## src/rtl/gmii_tx_pkg.sv

```systemverilog
// Shared types and constants for the GMII TX arbiter.
// The PREAMBLE state exists only when GMII_TX_PREAMBLE_EN is defined.
package gmii_tx_pkg;

    typedef enum logic [2:0] {
        ST_IDLE,
`ifdef GMII_TX_PREAMBLE_EN
        ST_PREAMBLE,
`endif
        ST_PAYLOAD,
        ST_DRAIN,
        ST_IFG
    } state_t;

    localparam logic [7:0] PREAMBLE_BYTE = 8'h55;
    localparam logic [7:0] SFD_BYTE      = 8'hD5;
    localparam int         PREAMBLE_LEN  = 7;

endpackage

```

## src/rtl/gmii_rr_arb2.sv

```systemverilog
// Two-way round-robin grant; the pointer remembers the last source served.
// A tie goes to the source the pointer does not name.
module gmii_rr_arb2 (
    input  logic clk,
    input  logic rst,
    input  logic req0,
    input  logic req1,
    input  logic take,
    output logic gnt
);

    logic ptr;

    always_comb begin
        gnt = 1'b0;
        if (req0 && req1) gnt = ~ptr;
        else              gnt = req1 & ~req0;
    end

    // Pointer resets to 1 so source 0 wins the first tie.
    always_ff @(posedge clk or posedge rst) begin
        if (rst)       ptr <= 1'b1;
        else if (take) ptr <= gnt;
    end

endmodule

```

## src/rtl/gmii_tx_arbiter.sv

```systemverilog
// Shares one GMII TX port between two byte-stream frame sources, one whole frame per grant.
// Define GMII_TX_PREAMBLE_EN to generate 7x 55 + D5 ahead of every frame in hardware.
module gmii_tx_arbiter
    import gmii_tx_pkg::*;
#(
    parameter int IFG_BYTES       = 12,
    parameter int MAX_FRAME_BYTES = 1522
) (
    input  logic       gmii_tx_clk,
    input  logic       rst,
    input  logic       s0_valid,
    input  logic [7:0] s0_data,
    input  logic       s0_last,
    output logic       s0_ready,
    input  logic       s1_valid,
    input  logic [7:0] s1_data,
    input  logic       s1_last,
    output logic       s1_ready,
    output logic       gmii_tx_en,
    output logic [7:0] gmii_txd,
    output logic       busy,
    output logic       stat_underrun,
    output logic       stat_oversize
);

    localparam int CNT_W = $clog2(MAX_FRAME_BYTES + 2);
    localparam int AUX_W = $clog2(IFG_BYTES + PREAMBLE_LEN + 2);
    localparam logic [CNT_W-1:0] CNT_MAX  = CNT_W'(MAX_FRAME_BYTES);
    localparam logic [CNT_W-1:0] CNT_SAT  = '1;
    localparam logic [AUX_W-1:0] IFG_LAST = AUX_W'(IFG_BYTES - 2);

    state_t           state, state_next;
    logic             gnt_q, arb_gnt, arb_take;
    logic [CNT_W-1:0] cnt;
    logic [AUX_W-1:0] aux;
    logic             src_valid, src_last, src_ready, accept;
    logic [7:0]       src_data;
    logic             tx_en_d, underrun_d, oversize_d;
    logic [7:0]       txd_d;
    logic             cnt_clr, cnt_inc, aux_clr, aux_inc;

    gmii_rr_arb2 u_arb (
        .clk  (gmii_tx_clk),
        .rst  (rst),
        .req0 (s0_valid),
        .req1 (s1_valid),
        .take (arb_take),
        .gnt  (arb_gnt)
    );

    // A byte moves when valid & ready at the clock edge; ready depends only on state and grant.
    assign src_valid = gnt_q ? s1_valid : s0_valid;
    assign src_data  = gnt_q ? s1_data  : s0_data;
    assign src_last  = gnt_q ? s1_last  : s0_last;
    assign s0_ready  = src_ready & ~gnt_q;
    assign s1_ready  = src_ready &  gnt_q;
    assign accept    = src_valid & src_ready;
    assign busy      = (state != ST_IDLE);

    always_ff @(posedge gmii_tx_clk or posedge rst) begin
        if (rst) state <= ST_IDLE;
        else     state <= state_next;
    end

    always_comb begin
        state_next = state;
        src_ready  = 1'b0;
        arb_take   = 1'b0;
        tx_en_d    = 1'b0;
        txd_d      = 8'h00;
        underrun_d = 1'b0;
        oversize_d = 1'b0;
        cnt_clr    = 1'b0;
        cnt_inc    = 1'b0;
        aux_clr    = 1'b0;
        aux_inc    = 1'b0;
        case (state)
            ST_IDLE: begin
                if (s0_valid || s1_valid) begin
                    arb_take = 1'b1;
                    cnt_clr  = 1'b1;
                    aux_clr  = 1'b1;
`ifdef GMII_TX_PREAMBLE_EN
                    state_next = ST_PREAMBLE;
`else
                    state_next = ST_PAYLOAD;
`endif
                end
            end
`ifdef GMII_TX_PREAMBLE_EN
            ST_PREAMBLE: begin
                tx_en_d = 1'b1;
                aux_inc = 1'b1;
                txd_d   = PREAMBLE_BYTE;
                if (aux == AUX_W'(PREAMBLE_LEN)) begin
                    txd_d      = SFD_BYTE;
                    cnt_clr    = 1'b1;
                    state_next = ST_PAYLOAD;
                end
            end
`endif
            ST_PAYLOAD: begin
                src_ready = 1'b1;
                aux_clr   = 1'b1;
                if (!src_valid) begin
                    underrun_d = 1'b1;
                    state_next = ST_DRAIN;
                end else if (cnt == CNT_MAX) begin
                    // Byte MAX+1 is swallowed; the rest of the frame is drained silently.
                    oversize_d = 1'b1;
                    state_next = src_last ? ST_IFG : ST_DRAIN;
                end else begin
                    tx_en_d = 1'b1;
                    txd_d   = src_data;
                    cnt_inc = 1'b1;
                    if (src_last) state_next = ST_IFG;
                end
            end
            ST_DRAIN: begin
                src_ready = 1'b1;
                aux_clr   = 1'b1;
                if (accept && src_last) state_next = ST_IFG;
            end
            ST_IFG: begin
                // IFG_BYTES-1 cycles here plus the IDLE grant cycle give IFG_BYTES low cycles.
                aux_inc = 1'b1;
                if (aux == IFG_LAST) state_next = ST_IDLE;
            end
            default: state_next = ST_IDLE;
        endcase
    end

    always_ff @(posedge gmii_tx_clk or posedge rst) begin
        if (rst) begin
            gnt_q         <= 1'b0;
            cnt           <= '0;
            aux           <= '0;
            gmii_tx_en    <= 1'b0;
            gmii_txd      <= 8'h00;
            stat_underrun <= 1'b0;
            stat_oversize <= 1'b0;
        end else begin
            if (arb_take) gnt_q <= arb_gnt;
            if (cnt_clr)                       cnt <= '0;
            else if (cnt_inc && cnt != CNT_SAT) cnt <= cnt + CNT_W'(1);
            if (aux_clr)      aux <= '0;
            else if (aux_inc) aux <= aux + AUX_W'(1);
            gmii_tx_en    <= tx_en_d;
            gmii_txd      <= txd_d;
            stat_underrun <= underrun_d;
            stat_oversize <= oversize_d;
        end
    end

endmodule
```

## config.mk

```make
export PLATFORM = asap7
export DESIGN_NAME = gmii_tx_arbiter
export DESIGN_NICKNAME = d
export VERILOG_FILES = /design/src/rtl/gmii_tx_pkg.sv /design/src/rtl/gmii_rr_arb2.sv /design/src/rtl/gmii_tx_arbiter.sv
export SDC_FILE = /design/constraint.sdc
export NUM_CORES = 1
export LEC_CHECK = 0
export BUFFER_PORTS_ARGS = -buffer_cell BUFx2_ASAP7_75t_R
export CAP_MARGIN = 20
export CORE_MARGIN = 1.5
export CORE_UTILIZATION = 35
export CORNER = WC
export DETAILED_ROUTE_END_ITERATION = 16
export SYNTH_ARGS = -nofsm -noshare
export SYNTH_HDL_FRONTEND = slang
export SYNTH_SLANG_ARGS = --single-unit
export TNS_END_PERCENT = 30
```

## constraint.sdc

```tcl
# times in ps, capacitances in fF
create_clock -name gmii_tx_clk -period 930 [get_ports gmii_tx_clk]
set_input_delay 46.5 -clock gmii_tx_clk [delete_from_list [all_inputs] [get_ports gmii_tx_clk]]
set_output_delay 46.5 -clock gmii_tx_clk [all_outputs]
set_load 0.5 [all_outputs]
```

Word level (Yosys, flattened, before mapping)
Index checks and enable logic that the tools add are counted.
- add/subtract/negate cells: 2
- multiply operators: 0
- div/mod/pow operators: 0
- order comparisons: 0
- eq/ne operators: 10
- shift-type cells: 0
- multiplexer cells: 32
- bitwise logic cells: 7
- reduce and logical (&&, ||, !) cells: 10
- operators with widths (kind ; number):
    $mux W8 ; 4
    $mux W11 ; 2
    $mux W3 ; 6
    $mux W1 ; 16
    $pmux W3 S4 ; 1
    $add A11 B1 Y11 const B ; 1
    $eq A11 B11 Y1 const B ; 1
    $ne A11 B11 Y1 const B ; 1
    $mux W5 ; 2
    $eq A3 B2 Y1 const B ; 2
    $ne A2 B2 Y1 const B ; 3
    $add A5 B1 Y5 const B ; 1
    $eq A5 B4 Y1 const B ; 1
    $and A1 B1 Y1 ; 4
    $ne A4 B4 Y1 const B ; 1
    $reduce_and A4 Y1 ; 1
    $reduce_bool A2 Y1 ; 2
    $eq A3 B1 Y1 const B ; 1
    $logic_and A1 B1 Y1 ; 3
    $logic_not A3 Y1 ; 1
    $not A1 Y1 ; 3
    $reduce_bool A3 Y1 ; 1
    $pmux W1 S2 ; 1
    $reduce_or A2 Y1 ; 1
    $logic_or A1 B1 Y1 ; 1
- register bits after elaboration: 32
- latch bits: 0
- memory bits (writable): 0
- bits in read-only memories: 0
- input port bits: 22
- output and inout port bits: 14
- logic and storage cells: 70
- memories: 0

Longest topological paths before layout
Gate-level depths: netlist of the first run.
- word-level depth: 7
- depth in mapped cells: 7
- depth with buffers taken out: 6

Hierarchy
Synthesis of the first run repeated with hierarchy kept, for this count alone.
- cell total of the unflattened synthesis: 203
- area, all modules: 27.323 um2
- by module, submodules not included (module ; times used ; cells each ; area each (um2) ; sequential area each (um2)):
    gmii_tx_arbiter ; 1 ; 196 ; 26.521 ; 11.372
    gmii_rr_arb2 ; 1 ; 7 ; 0.802 ; 0.379

Worst setup path before layout of the first run
No wires, ideal clock.
- path kind: flip-flop to flip-flop
- start point: reg cnt[0]
- end point: reg cnt[10]
- setup time: 38.4 ps
- data arrival time: 374.6 ps
- data required time: 891.6 ps
- path slack: 517.0 ps
- cell stages (with the launch flop): 6
- path buffers: 0
- clock period less this slack: 413.0 ps
- cell sequence: DFFASRHQNx1 OR4x2 OR2x6 OR3x1 OR3x1 AOI21x1
- cells in the longest elaborated chain, start to end: 6
- elaborated cells on any way between the ends: 10
- classes of those cells: add/sub: 1; eq/ne: 2; mux: 5; reduce/logical: 2
- ends and longest elaborated chain (what ; line ; text):
    start, declared ; gmii_tx_arbiter.sv:34 ; logic [CNT_W-1:0] cnt;
    start signal, assigned ; gmii_tx_arbiter.sv:145 ; else if (cnt_inc && cnt != CNT_SAT) cnt <= cnt + CNT_W'(1);
    parallel branches: the longest is 6 deep, another holds $add A11 B1 Y11 ; n/a ;
Several ways; the timed one is not identified. The select of a mux whose other input is x is not followed.
A chain may end at the register's enable or synchronous reset.

Worst setup path in the final report of the first run
- start point: reg gnt_q
- end point: reg cnt[8]
- cells in the longest elaborated chain, start to end: 5
- ends and longest elaborated chain (what ; line ; text):
    start, declared ; gmii_tx_arbiter.sv:33 ; logic gnt_q, arb_gnt, arb_take;
    start signal, assigned ; gmii_tx_arbiter.sv:143 ; if (arb_take) gnt_q <= arb_gnt;
    $mux W1 ; gmii_tx_arbiter.sv:52 ; assign src_valid = gnt_q ? s1_valid : s0_valid;
    $mux W1 ; gmii_tx_arbiter.sv:105 ; if (!src_valid) begin
    $mux W1 ; gmii_tx_arbiter.sv:77 ; case (state)
    $logic_and A1 B1 Y1 ; gmii_tx_arbiter.sv:145 ;
    $reduce_bool A2 Y1 (no line) ; n/a ;
No other way between the ends.

==> impl_summary.txt, run 1 <==
----------------------------------------------------
[Setup path]
  FF-to-FF setup slack ... 419 ps
  CP Capture Type ... flip-flop
  Worst r2r path cells ... 6
  Source of the worst register-to-register timing path ... gnt_q$_DFFE_PP0P_
  Worst EP arrival ... 560 ps
  Critical register-to-register path endpoint ... cnt[8]$_DFFE_PP0P_
  Worst path required time ... 979 ps
  Worst Setup SP ... gnt_q$_DFFE_PP0P_
  Kind of launch point of the worst setup path ... flip-flop
  Highest net fanout along the worst path ... 16
  Type of the setup path with the least slack ... flip-flop to flip-flop
  Worst setup path endpoint ... cnt[8]$_DFFE_PP0P_

[Floorplan]
  Die Y ... around 12 µm
  Floorplan die area ... 133.9 µm²
  Area of the core ... around 71 µm²
  Standard-cell rows ... 31
  Ports placed on the boundary ... 36
  Overall die width ... roughly 12 µm
  Initial core utilization ... 0.3601

[Clock network]
  Post-cts sizing count ... 0
  Root buffer selected by CTS ... BUFx2_ASAP7_75t_R
  Clock transition at path regs ... 43 ps
  CTS hold repair buffers ... 0
  Max Buffers Root-to-Sink ... 2
  Number of setup buffers added after CTS ... 0
  Number of buffers created by CTS ... 5
  Clock latency on the worst-skew pair ... about 75 ps
  Number of clock sinks ... 31
  CTS H-tree depth ... 2
  CTS tree ... done

[Timing]
  Fraction of the cycle the final worst path needs ... 0.5494
  RSZ-0062 raised after global routing ... no
  Total count of max-transition violations in the final report ... 0
  Worst Skew ... 7.331 ps
  Worst slew pin tran ... 213.5 ps
  Count of final setup violators ... 0
  Total negative setup slack ... 0 ps
  Min cycle time layout ... about 510 ps
  Normalized max-slew margin ... 0.3328
  Maximum clock rate ... around 2.0 GHz
  Hold Vio Cnt, Final ... 0

[Routing]
  Number of DRC markers in iteration 0 ... 31
  Vias/cell ... 5.614
  Via count ... 1729
  Routed length per instance ... 1.519 µm
  First drt pass iteration count ... 4
  Remaining routing DRC violations ... 0
  Detailed-route wire length ... 468 µm
  Count of nets left with antenna violations after detail routing ... 0

[Place]
  Count of input and output buffers ... 35
  Cell count after placement ... 300
  Placer congestion estimate ... between 0.5 and 0.6
  Sum of net half-perimeters after detailed placement ... 360.2 µm

[Logic synthesis]
  Most instantiated library cell after synthesis ... DFFASRHQNx1_ASAP7_75t_R
  Post-Synthesis Cell Area ... 25.72 µm²
  Post-Syn Instances ... 182
  Commonest cells in the synthesized netlist ... DFFASRHQNx1_ASAP7_75t_R (31), AND2x2_ASAP7_75t_R (26), INVx1_ASAP7_75t_R (25), AO21x1_ASAP7_75t_R (18)
  Area share of the largest cell type after synthesis ... 0.4569
  Most frequently used flop master after synthesis ... DFFASRHQNx1_ASAP7_75t_R
  Flip-flop and latch count after synthesis ... 31
  Number of distinct standard cells referenced by the synthesized netlist ... 32
  Mapped Avg Cell Area ... 0.1413 µm²
  Number of warnings printed during yosys synthesis ... 1
  Portion of the post-synthesis area used by sequential elements ... 0.4569
  Library cell with the largest summed area after synthesis ... DFFASRHQNx1_ASAP7_75t_R
  Area contributors post-synth ... DFFASRHQNx1_ASAP7_75t_R (46%), AND2x2_ASAP7_75t_R (8.8%), AO21x1_ASAP7_75t_R (6.1%)
  Ys async rst share ... 1.000

[Global route]
  Total overflow reported by the global router ... 0
  Largest net degree at the start of global routing ... 32
  Number of global-route vias before repair ... 1585
  Global-route wire length before repair ... around 750 µm
  Overall fraction of global-route tracks in use ... 0.04323

[Cells and area]
  Final cell count without fillers ... between 300 and 400
  Area Overhead vs Synth ... 21.83%
  Final nets ... 267
  Final core utilization ... 0.4388
  Share of post-route cells with drive strength above 1 ... 0.3821
  Total inserted antenna cells ... 0

[Pwr]
  Total power divided by cell area ... 3719 mW/mm²
  Total leakage power ... 303.8 nW
  Worst IR drop on VDD ... 763.7 µV
  Final total power ... 0.1165 mW

[Status]
  Run status ... complete, no violations

[Job]
  Reported max-cap violation count ... 0

[Hold path]
  Type of the tightest min-delay check ... input pin to flip-flop

----------------------------------------------------
==> worst min path at each step <==
stage / start / endpoint / cells after the start
after floorplan: s1_valid / u_arb.ptr$_DFFE_PP1P_ / 2
after global placement: cnt[10]$_DFFE_PP0P_ / cnt[10]$_DFFE_PP0P_ / 1
after detailed placement: cnt[10]$_DFFE_PP0P_ / cnt[10]$_DFFE_PP0P_ / 1
after CTS: s0_valid / u_arb.ptr$_DFFE_PP1P_ / 3
after global routing: s0_valid / u_arb.ptr$_DFFE_PP1P_ / 3
final: s0_valid / u_arb.ptr$_DFFE_PP1P_ / 3
==> kinds of logic (layout without fill, tap and decap cells) <==
group,after synthesis,count (layout),synth area share
and+or+nand+nor,68,68,0.2568
AOI/OAI and AO/OA,43,43,0.1803
xor gates and xnor gates,4,4,0.02494
buffers and inverters,35,69,0.07937
DFF,31,31,0.4569
other,1,31,0.001701
==> layout make-up <==
| class | instances | area (µm²) |
|---|---|---|
| Clock buffer | 8 | 0.7873 |
| Inverter | 26 | 1.196 |
| Tie cell | 31 | 1.356 |
| Timing Repair Buffer | 35 | 2.552 |
| Sequential cell | 31 | 11.75 |
| Multi-Input combinational cell | 115 | 11.88 |
| Fill cell | 394 | 40.08 |
| Tap cell | 62 | 1.808 |
==> metal layers <==
metal  wire length, µm  track usage
M2                 203      0.09947
M3                 193      0.07445
M4                  44      0.02039
M5                  27      0.01982
M6                   0            0
M7                   0            0
==> layout by cell type, fill, tap and decap left out <==
cell                     netlist  routed
NOR3x2_ASAP7_75t_R             1       1
TIEHIx1_ASAP7_75t_R            1      31
AO21x1_ASAP7_75t_R            18      18
INVx1_ASAP7_75t_R             25      24
INVx2_ASAP7_75t_R              0       1
OAI21x1_ASAP7_75t_R            7       7
AO32x1_ASAP7_75t_R             1       1
INVx4_ASAP7_75t_R              1       1
OR2x6_ASAP7_75t_R              1       1
OR4x1_ASAP7_75t_R              2       2
NOR3x1_ASAP7_75t_R             2       2
AND2x2_ASAP7_75t_R            26      26
AND3x2_ASAP7_75t_R             1       1
OA21x2_ASAP7_75t_R             6       6
OR2x2_ASAP7_75t_R              2       2
OA211x2_ASAP7_75t_R            4       4
NAND2x1_ASAP7_75t_R            5       5
OR4x2_ASAP7_75t_R              3       3
NOR2x1_ASAP7_75t_R             8       8
BUFx8_ASAP7_75t_R              0       2
AND5x1_ASAP7_75t_R             2       2
AND3x1_ASAP7_75t_R             5       5
AO211x2_ASAP7_75t_R            1       1
XNOR2x2_ASAP7_75t_R            1       1
AND4x1_ASAP7_75t_R             2       2
DFFASRHQNx1_ASAP7_75t_R       31      31
AOI21x1_ASAP7_75t_R            4       4
AOI211x1_ASAP7_75t_R           2       2
BUFx2_ASAP7_75t_R              5      41
OR3x1_ASAP7_75t_R              8       8
XOR2x2_ASAP7_75t_R             3       3
==> through the flow <==
| stage | setup WS [ps] | hold slack (ps) | cell area (µm²) |
|---|---|---|---|
| after global placement | 432.4 | 92.18 | 30.55 |
| after detailed placement | 420.1 | 90.93 | 30.55 |
| after global routing | 398.4 | 10.14 | 31.33 |
| final | 419.1 | 11.64 | 31.33 |
| after floorplan | 517.0 | 59.87 | 27.03 |
| after CTS | 414.7 | 9.395 | 31.33 |
==> power by group <==
group	internal [mW]	switching [mW]	total [mW]
combinational	0.0285	0.0248	0.0535
sequential	0.0335	0.00843	0.0420
clock	0.0107	0.0103	0.0210
==> sequential cells by signal, indices dropped and copies added (netlist names) <==
register       flops
cnt               11
gmii_txd           8
aux                5
state              2
gmii_tx_en         1
gnt_q              1
stat_oversize      1
stat_underrun      1
u_arb.ptr          1
==> critical path, stage by stage (launching register included) <==
cell,delay [ps]
DFFASRHQNx1_ASAP7_75t_R,144
INVx1_ASAP7_75t_R,94
AOI21x1_ASAP7_75t_R,44
AO211x2_ASAP7_75t_R,80
INVx4_ASAP7_75t_R,45
AND4x1_ASAP7_75t_R,52
AO21x1_ASAP7_75t_R,25
Note: power is estimated with default switching activity, not from simulation.
==> inputs of run 2 (changes only) <==
--- a/config.mk
+++ b/config.mk
@@ -5,6 +5,7 @@
 export SDC_FILE = /design/constraint.sdc
 export NUM_CORES = 1
 export LEC_CHECK = 0
+export ABC_AREA = 1
 export BUFFER_PORTS_ARGS = -buffer_cell BUFx2_ASAP7_75t_R
 export CAP_MARGIN = 20
 export CORE_MARGIN = 1.5
==> constraint.sdc (replaced) <==
# times in ps, capacitances in fF
create_clock -name gmii_tx_clk -period 520 [get_ports gmii_tx_clk]
set_input_delay 26 -clock gmii_tx_clk [delete_from_list [all_inputs] [get_ports gmii_tx_clk]]
set_output_delay 26 -clock gmii_tx_clk [all_outputs]
set_load 0.5 [all_outputs]
==> run 2 against run 1 <==
Effect of this change: maximum frequency up 9.4%; first-iteration DRC count down 68%; sequential share of layout area down 5.0 points; critical path depth up 3; die area up 9.8%; largest power group unchanged.
==> impl_summary.txt, run 2 <==
----------------------------------------------------
[Place]
  Worst-case setup slack after placement ... 48.16 ps (was 420.1 ps)
  Placer congestion estimate ... 0.4868 (was 0.5051)
  Area post-placement ... 34.54 µm² (was 30.55 µm²)
  Count of input and output buffers ... 35 (unchanged)
  Sum of net half-perimeters after detailed placement ... 398.8 µm (was 360.2 µm)

[Timing]
  Total count of max-transition violations in the final report ... 0 (unchanged)
  RSZ-0062 raised after global routing ... no (unchanged)
  Hold Vio Cnt, Final ... 0 (unchanged)
  Worst slew pin tran ... 208.1 ps (was 213.5 ps)
  Min cycle time layout ... 466.9 ps (was 510.9 ps)
  Count of final setup violators ... 0 (unchanged)
  Total negative setup slack ... 0 ps (unchanged)
  Fraction of the cycle the final worst path needs ... 0.8979 (was 0.5494)
  Worst Skew ... 7.607 ps (was 7.331 ps)
  Normalized max-slew margin ... 0.3497 (was 0.3328)
  Maximum clock rate ... 2.142 GHz (was 1.957 GHz)
  Fin worst setup slack ... 53.07 ps (was 419.1 ps)

[Logic synthesis]
  Portion of the post-synthesis area used by sequential elements ... 0.4032 (was 0.4569)
  Commonest cells in the synthesized netlist ... INVx1_ASAP7_75t_R (36), DFFASRHQNx1_ASAP7_75t_R (31), NAND2x1_ASAP7_75t_R (25), AND2x2_ASAP7_75t_R (23), NOR2x1_ASAP7_75t_R (20) (was DFFASRHQNx1_ASAP7_75t_R (31), AND2x2_ASAP7_75t_R (26), INVx1_ASAP7_75t_R (25), AO21x1_ASAP7_75t_R (18))
  Mapped Avg Cell Area ... 0.1331 µm² (was 0.1413 µm²)
  Library cell with the largest summed area after synthesis ... DFFASRHQNx1_ASAP7_75t_R (unchanged)
  Number of distinct standard cells referenced by the synthesized netlist ... 30 (was 32)
  Number of warnings printed during yosys synthesis ... 1 (unchanged)
  Area share of the largest cell type after synthesis ... 0.4032 (was 0.4569)
  Most frequently used flop master after synthesis ... DFFASRHQNx1_ASAP7_75t_R (unchanged)
  Post-Syn Instances ... 219 (was 182)
  Post-Synthesis Cell Area ... 29.15 µm² (was 25.72 µm²)
  Flip-flop and latch count after synthesis ... 31 (unchanged)
  Most instantiated library cell after synthesis ... INVx1_ASAP7_75t_R (was DFFASRHQNx1_ASAP7_75t_R)
  Ys async rst share ... 1.000 (unchanged)
  Area contributors post-synth ... DFFASRHQNx1_ASAP7_75t_R (40%), NAND2x1_ASAP7_75t_R (7.5%), AND2x2_ASAP7_75t_R (6.9%) (was DFFASRHQNx1_ASAP7_75t_R (46%), AND2x2_ASAP7_75t_R (8.8%), AO21x1_ASAP7_75t_R (6.1%))

[Pwr]
  Final total power ... 0.2527 mW (was 0.1165 mW)
  Total power divided by cell area ... 6988 mW/mm² (was 3719 mW/mm²)
  Worst IR drop on VDD ... 2543 µV (was 763.7 µV)
  Total leakage power ... 344.8 nW (was 303.8 nW)

[Clock network]
  Root buffer selected by CTS ... BUFx2_ASAP7_75t_R (unchanged)
  CTS tree ... done (unchanged)
  Clock latency on the worst-skew pair ... 75 ps (about the same)
  CTS H-tree depth ... 2 (unchanged)
  Number of clock sinks ... 31 (unchanged)
  Clock transition at path regs ... 48 ps (was 43 ps)
  Max Buffers Root-to-Sink ... 2 (unchanged)
  Number of buffers created by CTS ... 5 (unchanged)

[Routing]
  Routed wire length on M4 ... 40 µm (was 44 µm)
  Number of DRC markers in iteration 0 ... 10 (was 31)
  Detailed-route wire length ... 498 µm (was 468 µm)
  Vias/cell ... 5.177 (was 5.614)
  Count of nets left with antenna violations after detail routing ... 0 (unchanged)
  First drt pass iteration count ... 5 (was 4)
  WL M3 ... 229 µm (was 193 µm)
  Wire length the detailed router placed on M2 ... 209 µm (was 203 µm)
  Via count ... 1900 (was 1729)
  Remaining routing DRC violations ... 0 (unchanged)
  Routed length per instance ... 1.357 µm (was 1.519 µm)

[Cells and area]
  Share of post-route cells with drive strength above 1 ... 0.3455 (was 0.3821)
  Final Instance Area ... 36.16 µm² (was 31.33 µm²)
  Area Overhead vs Synth ... 24.06% (was 21.83%)
  Commonest non-fill, non-tap cell in the layout ... BUFx2_ASAP7_75t_R (unchanged)
  Total inserted antenna cells ... 0 (unchanged)
  Biggest registers after layout ... cnt x11, gmii_txd x8, aux x5 (unchanged)
  Register ranked first by flip-flop count ... cnt (unchanged)
  Number of flip-flops under the largest register name ... 11 (unchanged)
  Leading cell types in the layout, fill and taps excluded ... BUFx2_ASAP7_75t_R (55), INVx1_ASAP7_75t_R (35), DFFASRHQNx1_ASAP7_75t_R (31), TIEHIx1_ASAP7_75t_R (31), NAND2x1_ASAP7_75t_R (25) (was BUFx2_ASAP7_75t_R (41), DFFASRHQNx1_ASAP7_75t_R (31), TIEHIx1_ASAP7_75t_R (31))
  Final nets ... 322 (was 267)

[Hold path]
  Type of the tightest min-delay check ... input pin to asynchronous set/reset pin (was input pin to flip-flop)

[Status]
  Run status ... complete, no violations (unchanged)

[Setup path]
  Kind of launch point of the worst setup path ... flip-flop (unchanged)
  Worst EP arrival ... 516 ps (was 560 ps)
  Type of the setup path with the least slack ... flip-flop to flip-flop (unchanged)
  CP Capture Type ... flip-flop (unchanged)
  Highest net fanout along the worst path ... 10 (was 16)
  Worst path required time ... 569 ps (was 979 ps)

[Global route]
  Global-route wire length before repair ... 846 µm (was 753 µm)
  Number of global-route vias before repair ... 1818 (was 1585)
  Largest net degree at the start of global routing ... 32 (unchanged)
  Overall fraction of global-route tracks in use ... 0.04341 (was 0.04323)
  Total overflow reported by the global router ... 0 (unchanged)

[Floorplan]
  Overall die width ... 12.13 µm (was 11.57 µm)
  Die Y ... 12.13 µm (was 11.57 µm)
  Initial core utilization ... 0.3606 (was 0.3601)
  Standard-cell rows ... 33 (was 31)
  Floorplan die area ... 147.0 µm² (was 133.9 µm²)
  Area of the core ... 80.83 µm² (was 71.41 µm²)
  Ports placed on the boundary ... 36 (unchanged)

[Job]
  Reported max-cap violation count ... 0 (unchanged)

----------------------------------------------------
## run 2: cell type report
type	instances	area (µm²)
multi-input combinational	141	14.77
tie	31	1.356
tap	66	1.925
sequential	31	11.75
fill	440	44.67
timing repair buffer	50	3.645
clock inverter	1	0.07290
clock buffer	7	0.7436
inverter	40	1.895
## run 2: logic make-up after synthesis
logic type,after synthesis,synth area share
xor+xnor,5,0.02751
simple gates,92,0.3117
compound gates,44,0.1676
flops,31,0.4032
other cells,1,0.001501
buf+inv,46,0.08854
## run 2: stage by stage
step,instances,hold slack (ps),utilization
floorplan,249,52.39,-
global placement,348,84.95,0.4273
detailed placement,348,86.06,0.4273
CTS,363,0.02591,0.4437
global route,367,19.89,0.4473
finish,367,17.76,0.4473
## run 2: report_power, final
group | total, mW | switching, mW | internal (mW)
clock | 0.0392 | 0.0195 | 0.0197
combinational | 0.139 | 0.0789 | 0.0594
sequential | 0.0749 | 0.0142 | 0.0606
total | 0.253 | 0.113 | 0.140
## run 2: path summary, 6_finish.rpt
| kind | from | endpoint | slack, ps | cells past startpoint |
|---|---|---|---|---|
| min in group gmii_tx_clk | s0_last | state[0]$_DFFE_PP0P_ | 20 | 6 |
| setup reg to reg | gnt_q$_DFFE_PP0P_ | state[0]$_DFFE_PP0P_ | 53 | 9 |
| setup / recovery | gnt_q$_DFFE_PP0P_ | state[0]$_DFFE_PP0P_ | 53 | 9 |
| hold / removal | rst | cnt[8]$_DFFE_PP0P_ | 18 | 3 |
| max in group asynchronous | rst | u_arb.ptr$_DFFE_PP1P_ | 405 | 3 |
| hold reg to reg | u_arb.ptr$_DFFE_PP1P_ | u_arb.ptr$_DFFE_PP1P_ | 85 | 1 |
## run 2: per-layer routing
layer  vias to the layer above  GRT usage  share of wire
M4                          20    0.01551          0.080
M6                           0          0              0
M1                         807          -              -
M3                          71    0.08177           0.46
M5                           0    0.01322          0.036
M7                           -          0              0
M2                        1002     0.1018           0.42
## run 2: critical path, cell delays in order, from the launching register on
cell                     delay [ps]
DFFASRHQNx1_ASAP7_75t_R         150
INVx5_ASAP7_75t_R                39
NAND2x1_ASAP7_75t_R              35
AOI21x1_ASAP7_75t_R              30
INVx2_ASAP7_75t_R                22
AOI21x1_ASAP7_75t_R              33
BUFx2_ASAP7_75t_R                60
NAND2x1_ASAP7_75t_R              26
NAND2x1_ASAP7_75t_R              23
OAI21x1_ASAP7_75t_R              20
## run 2: repair_timing
action / in CTS / in global routing
hold endpoints to repair: 36 / 4
hold buffers: 7 / 4
resized for setup: 0 / 0
setup buffers: 0 / 0
==> inputs of run 3 (changes only) <==
--- a/config.mk
+++ b/config.mk
@@ -9,7 +9,7 @@
 export BUFFER_PORTS_ARGS = -buffer_cell BUFx2_ASAP7_75t_R
 export CAP_MARGIN = 20
 export CORE_MARGIN = 1.5
-export CORE_UTILIZATION = 35
+export CORE_UTILIZATION = 37
 export CORNER = WC
 export DETAILED_ROUTE_END_ITERATION = 16
 export SYNTH_ARGS = -nofsm -noshare
==> run 3 against run 2 <==
Effect of this change: clock power increased by 2%; die area decreased by 4.1%; core utilization increased by 2.3 points; global-route usage is 0.39 points higher; clock skew rose by 1.4 ps; register-to-register slack lost 8 ps; maximum frequency decreased by 1.8%; critical endpoint is now state[1]$_DFFE_PP0P_.
==> impl_summary.txt, run 3 (synthesis gave the netlist of run 2 again) <==
----------------------------------------------------
[Hold path]
  Type of the tightest min-delay check ... input pin to flip-flop (was input pin to asynchronous set/reset pin)
  Hold path cells ... 3
  Min-Delay Startpoint ... s0_valid
  Terminating pin of the worst hold path ... aux[1]$_DFFE_PP0P_

[Clock network]
  Number of setup buffers added after CTS ... 0 (unchanged)
  Root buffer selected by CTS ... BUFx2_ASAP7_75t_R (unchanged)
  CTS H-tree depth ... 2 (unchanged)
  Clock latency on the worst-skew pair ... 78 ps (was 75 ps)
  Number of clock sinks ... 31 (unchanged)
  Number of buffers created by CTS ... 5 (unchanged)
  Clock transition at path regs ... 50 ps (was 48 ps)
  CTS tree ... done (unchanged)
  Max Buffers Root-to-Sink ... 2 (unchanged)

[Floorplan]
  Floorplan die area ... 141.0 µm² (was 147.0 µm²)
  Overall die width ... 11.88 µm (was 12.13 µm)
  Ports placed on the boundary ... 36 (unchanged)
  Area of the core ... 76.52 µm² (was 80.83 µm²)
  Die Y ... 11.88 µm (was 12.13 µm)
  Standard-cell rows ... 32 (was 33)
  Initial core utilization ... 0.3809 (was 0.3606)

[Setup path]
  Maximum cell stage delay along the critical path ... 153 ps (was 150 ps)
  Cell at the slowest stage of the critical path ... DFFASRHQNx1_ASAP7_75t_R (unchanged)
  CP Capture Type ... flip-flop (unchanged)
  CP dominant cell by count ... NAND2x1_ASAP7_75t_R (unchanged)
  Source of the worst register-to-register timing path ... gnt_q$_DFFE_PP0P_ (unchanged)
  FF-to-FF setup slack ... 45 ps (was 53 ps)
  Worst EP arrival ... 548 ps (was 516 ps)
  Worst r2r path cells ... 9 (unchanged)
  Kind of launch point of the worst setup path ... flip-flop (unchanged)
  Critical register-to-register path endpoint ... state[1]$_DFFE_PP0P_ (was state[0]$_DFFE_PP0P_)
  Critical path buffers and inverters ... 3 (unchanged)
  Worst-path cell chain ... INVx5 -> NAND2x1 -> AOI21x1 -> INVx2 -> AOI21x1 -> BUFx2 -> NAND2x1 -> NAND2x1 -> OAI21x1 (unchanged)
  Type of the setup path with the least slack ... flip-flop to flip-flop (unchanged)
  Largest delay share family, worst path ... flip-flops (unchanged)
  Worst path required time ... 592 ps (was 569 ps)
  Highest net fanout along the worst path ... 10 (unchanged)

[Pwr]
  Final total power ... 0.2540 mW (was 0.2527 mW)
  Total leakage power ... 343.1 nW (was 344.8 nW)
  Total power divided by cell area ... 7066 mW/mm² (was 6988 mW/mm²)
  Worst IR drop on VDD ... 2109 µV (was 2543 µV)

[Timing]
  Total negative setup slack ... 0 ps (unchanged)
  Worst Skew ... 9.049 ps (was 7.607 ps)
  Worst slew pin tran ... 210.8 ps (was 208.1 ps)
  Normalized max-slew margin ... 0.3411 (was 0.3497)
  RSZ-0062 raised after global routing ... no (unchanged)
  Fin worst setup slack ... 44.64 ps (was 53.07 ps)
  Fraction of the cycle the final worst path needs ... 0.9142 (was 0.8979)
  Hold Vio Cnt, Final ... 0 (unchanged)
  Count of final setup violators ... 0 (unchanged)
  Min cycle time layout ... 475.4 ps (was 466.9 ps)
  Maximum clock rate ... 2.104 GHz (was 2.142 GHz)
  Total count of max-transition violations in the final report ... 0 (unchanged)

[Global route]
  Number of global-route vias before repair ... 1894 (was 1818)
  Overall fraction of global-route tracks in use ... 0.04733 (was 0.04341)
  Routing usage on M4 ... 0.01649 (was 0.01551)
  Largest net degree at the start of global routing ... 32 (unchanged)
  Most used routing layer in global routing ... M2 (unchanged)
  Total overflow reported by the global router ... 0 (unchanged)
  Grt M3 use ... 0.08957 (was 0.08177)
  Global-route wire length before repair ... 863 µm (was 846 µm)
  M2 track demand over resource ... 0.1082 (was 0.1018)

[Place]
  Sum of net half-perimeters after detailed placement ... 409.7 µm (was 398.8 µm)
  Area post-placement ... 34.48 µm² (was 34.54 µm²)
  Placer congestion estimate ... 0.5209 (was 0.4868)
  Worst-case setup slack after placement ... 44.73 ps (was 48.16 ps)
  Count of input and output buffers ... 35 (unchanged)
  Cell count after placement ... 346 (was 348)

[Routing]
  First drt pass iteration count ... 2 (was 5)
  Number of DRC markers in iteration 0 ... 34 (was 10)
  Remaining routing DRC violations ... 0 (unchanged)
  Detailed-route wire length ... 517 µm (was 498 µm)
  Count of nets left with antenna violations after detail routing ... 0 (unchanged)
  Via count ... 1951 (was 1900)
  Vias/cell ... 5.375 (was 5.177)
  Routed length per instance ... 1.424 µm (was 1.357 µm)

[Cells and area]
  Final cell count without fillers ... 363 (was 367)
  Number of flip-flops under the largest register name ... 11 (unchanged)
  Filler cells ... 422 (was 440)
  Final Instance Area ... 35.95 µm² (was 36.16 µm²)
  Leading cell types in the layout, fill and taps excluded ... BUFx2_ASAP7_75t_R (53), INVx1_ASAP7_75t_R (35), DFFASRHQNx1_ASAP7_75t_R (31), TIEHIx1_ASAP7_75t_R (31), NAND2x1_ASAP7_75t_R (25) (was BUFx2_ASAP7_75t_R (55), INVx1_ASAP7_75t_R (35), DFFASRHQNx1_ASAP7_75t_R (31), TIEHIx1_ASAP7_75t_R (31), NAND2x1_ASAP7_75t_R (25))
  Share of post-route cells with drive strength above 1 ... 0.3411 (was 0.3455)
  Area Overhead vs Synth ... 23.36% (was 24.06%)
  Register ranked first by flip-flop count ... cnt (unchanged)
  Total inserted antenna cells ... 0 (unchanged)
  Biggest registers after layout ... cnt x11, gmii_txd x8, aux x5 (unchanged)
  Final nets ... 320 (was 322)
  Commonest non-fill, non-tap cell in the layout ... BUFx2_ASAP7_75t_R (unchanged)

[Status]
  Run status ... complete, no violations (unchanged)

[Job]
  Reported max-cap violation count ... 0 (unchanged)

----------------------------------------------------
run 3: how the worst max path moves through the flow:
stage,startpoint,to,slack [ps],cells after the start
finish,gnt_q$_DFFE_PP0P_,state[1]$_DFFE_PP0P_,45,9
global route,gnt_q$_DFFE_PP0P_,state[1]$_DFFE_PP0P_,25,9
CTS,gnt_q$_DFFE_PP0P_,state[1]$_DFFE_PP0P_,39,9
detailed placement,gnt_q$_DFFE_PP0P_,state[1]$_DFFE_PP0P_,45,9
global placement,gnt_q$_DFFE_PP0P_,state[1]$_DFFE_PP0P_,56,9
floorplan,cnt[0]$_DFFE_PP0P_,cnt[0]$_DFFE_PP0P_,99,7
run 3: layout make-up:
class	instances	area (µm²)	share of cell area
Multi-Input combinational cell	141	14.77	0.4108
Sequential cell	31	11.75	0.3268
Timing Repair Buffer	48	3.499	0.09732
Inverter	40	1.895	0.05272
Tap cell	64	1.866	0.05191
Tie cell	31	1.356	0.03771
Clock buffer	7	0.7436	0.02068
Clock inverter	1	0.07290	0.002028
run 3: timing repair:
action	CTS	global route
hold buffers	8	1
hold endpoints to repair	37	1
resized for setup	0	0
run 3: stage by stage:
step | hold WS [ps] | utilization
after floorplan | 52.39 | -
final | 3.675 | 0.4699
after detailed placement | 86.35 | 0.4506
after global routing | 1.683 | 0.4699
after global placement | 85.05 | 0.4506
after CTS | 1.335 | 0.4689
run 3: metal layers:
metal / wire length, µm / vias to the layer above / part of all wire
M5: 26 / 0 / 0.050
M2: 222 / 1048 / 0.43
M7: 0 / - / 0
M6: 0 / 0 / 0
M4: 35 / 20 / 0.068
M3: 233 / 80 / 0.45
M1: - / 803 / -
run 3: report_power, final:
part	total [mW]	internal (mW)	leakage, nW	switching [mW]
Combinational	0.138	0.0596	269	0.0779
Clock	0.0400	0.0197	13.3	0.0203
Sequential	0.0763	0.0606	61.0	0.0156
Total	0.254	0.140	343	0.114
run 3: worst register-to-register path, stage delays in order (launching register included):
cell	delay (ps)
DFFASRHQNx1_ASAP7_75t_R	153
INVx5_ASAP7_75t_R	40
NAND2x1_ASAP7_75t_R	28
AOI21x1_ASAP7_75t_R	37
INVx2_ASAP7_75t_R	22
AOI21x1_ASAP7_75t_R	54
BUFx2_ASAP7_75t_R	67
NAND2x1_ASAP7_75t_R	22
NAND2x1_ASAP7_75t_R	30
OAI21x1_ASAP7_75t_R	18
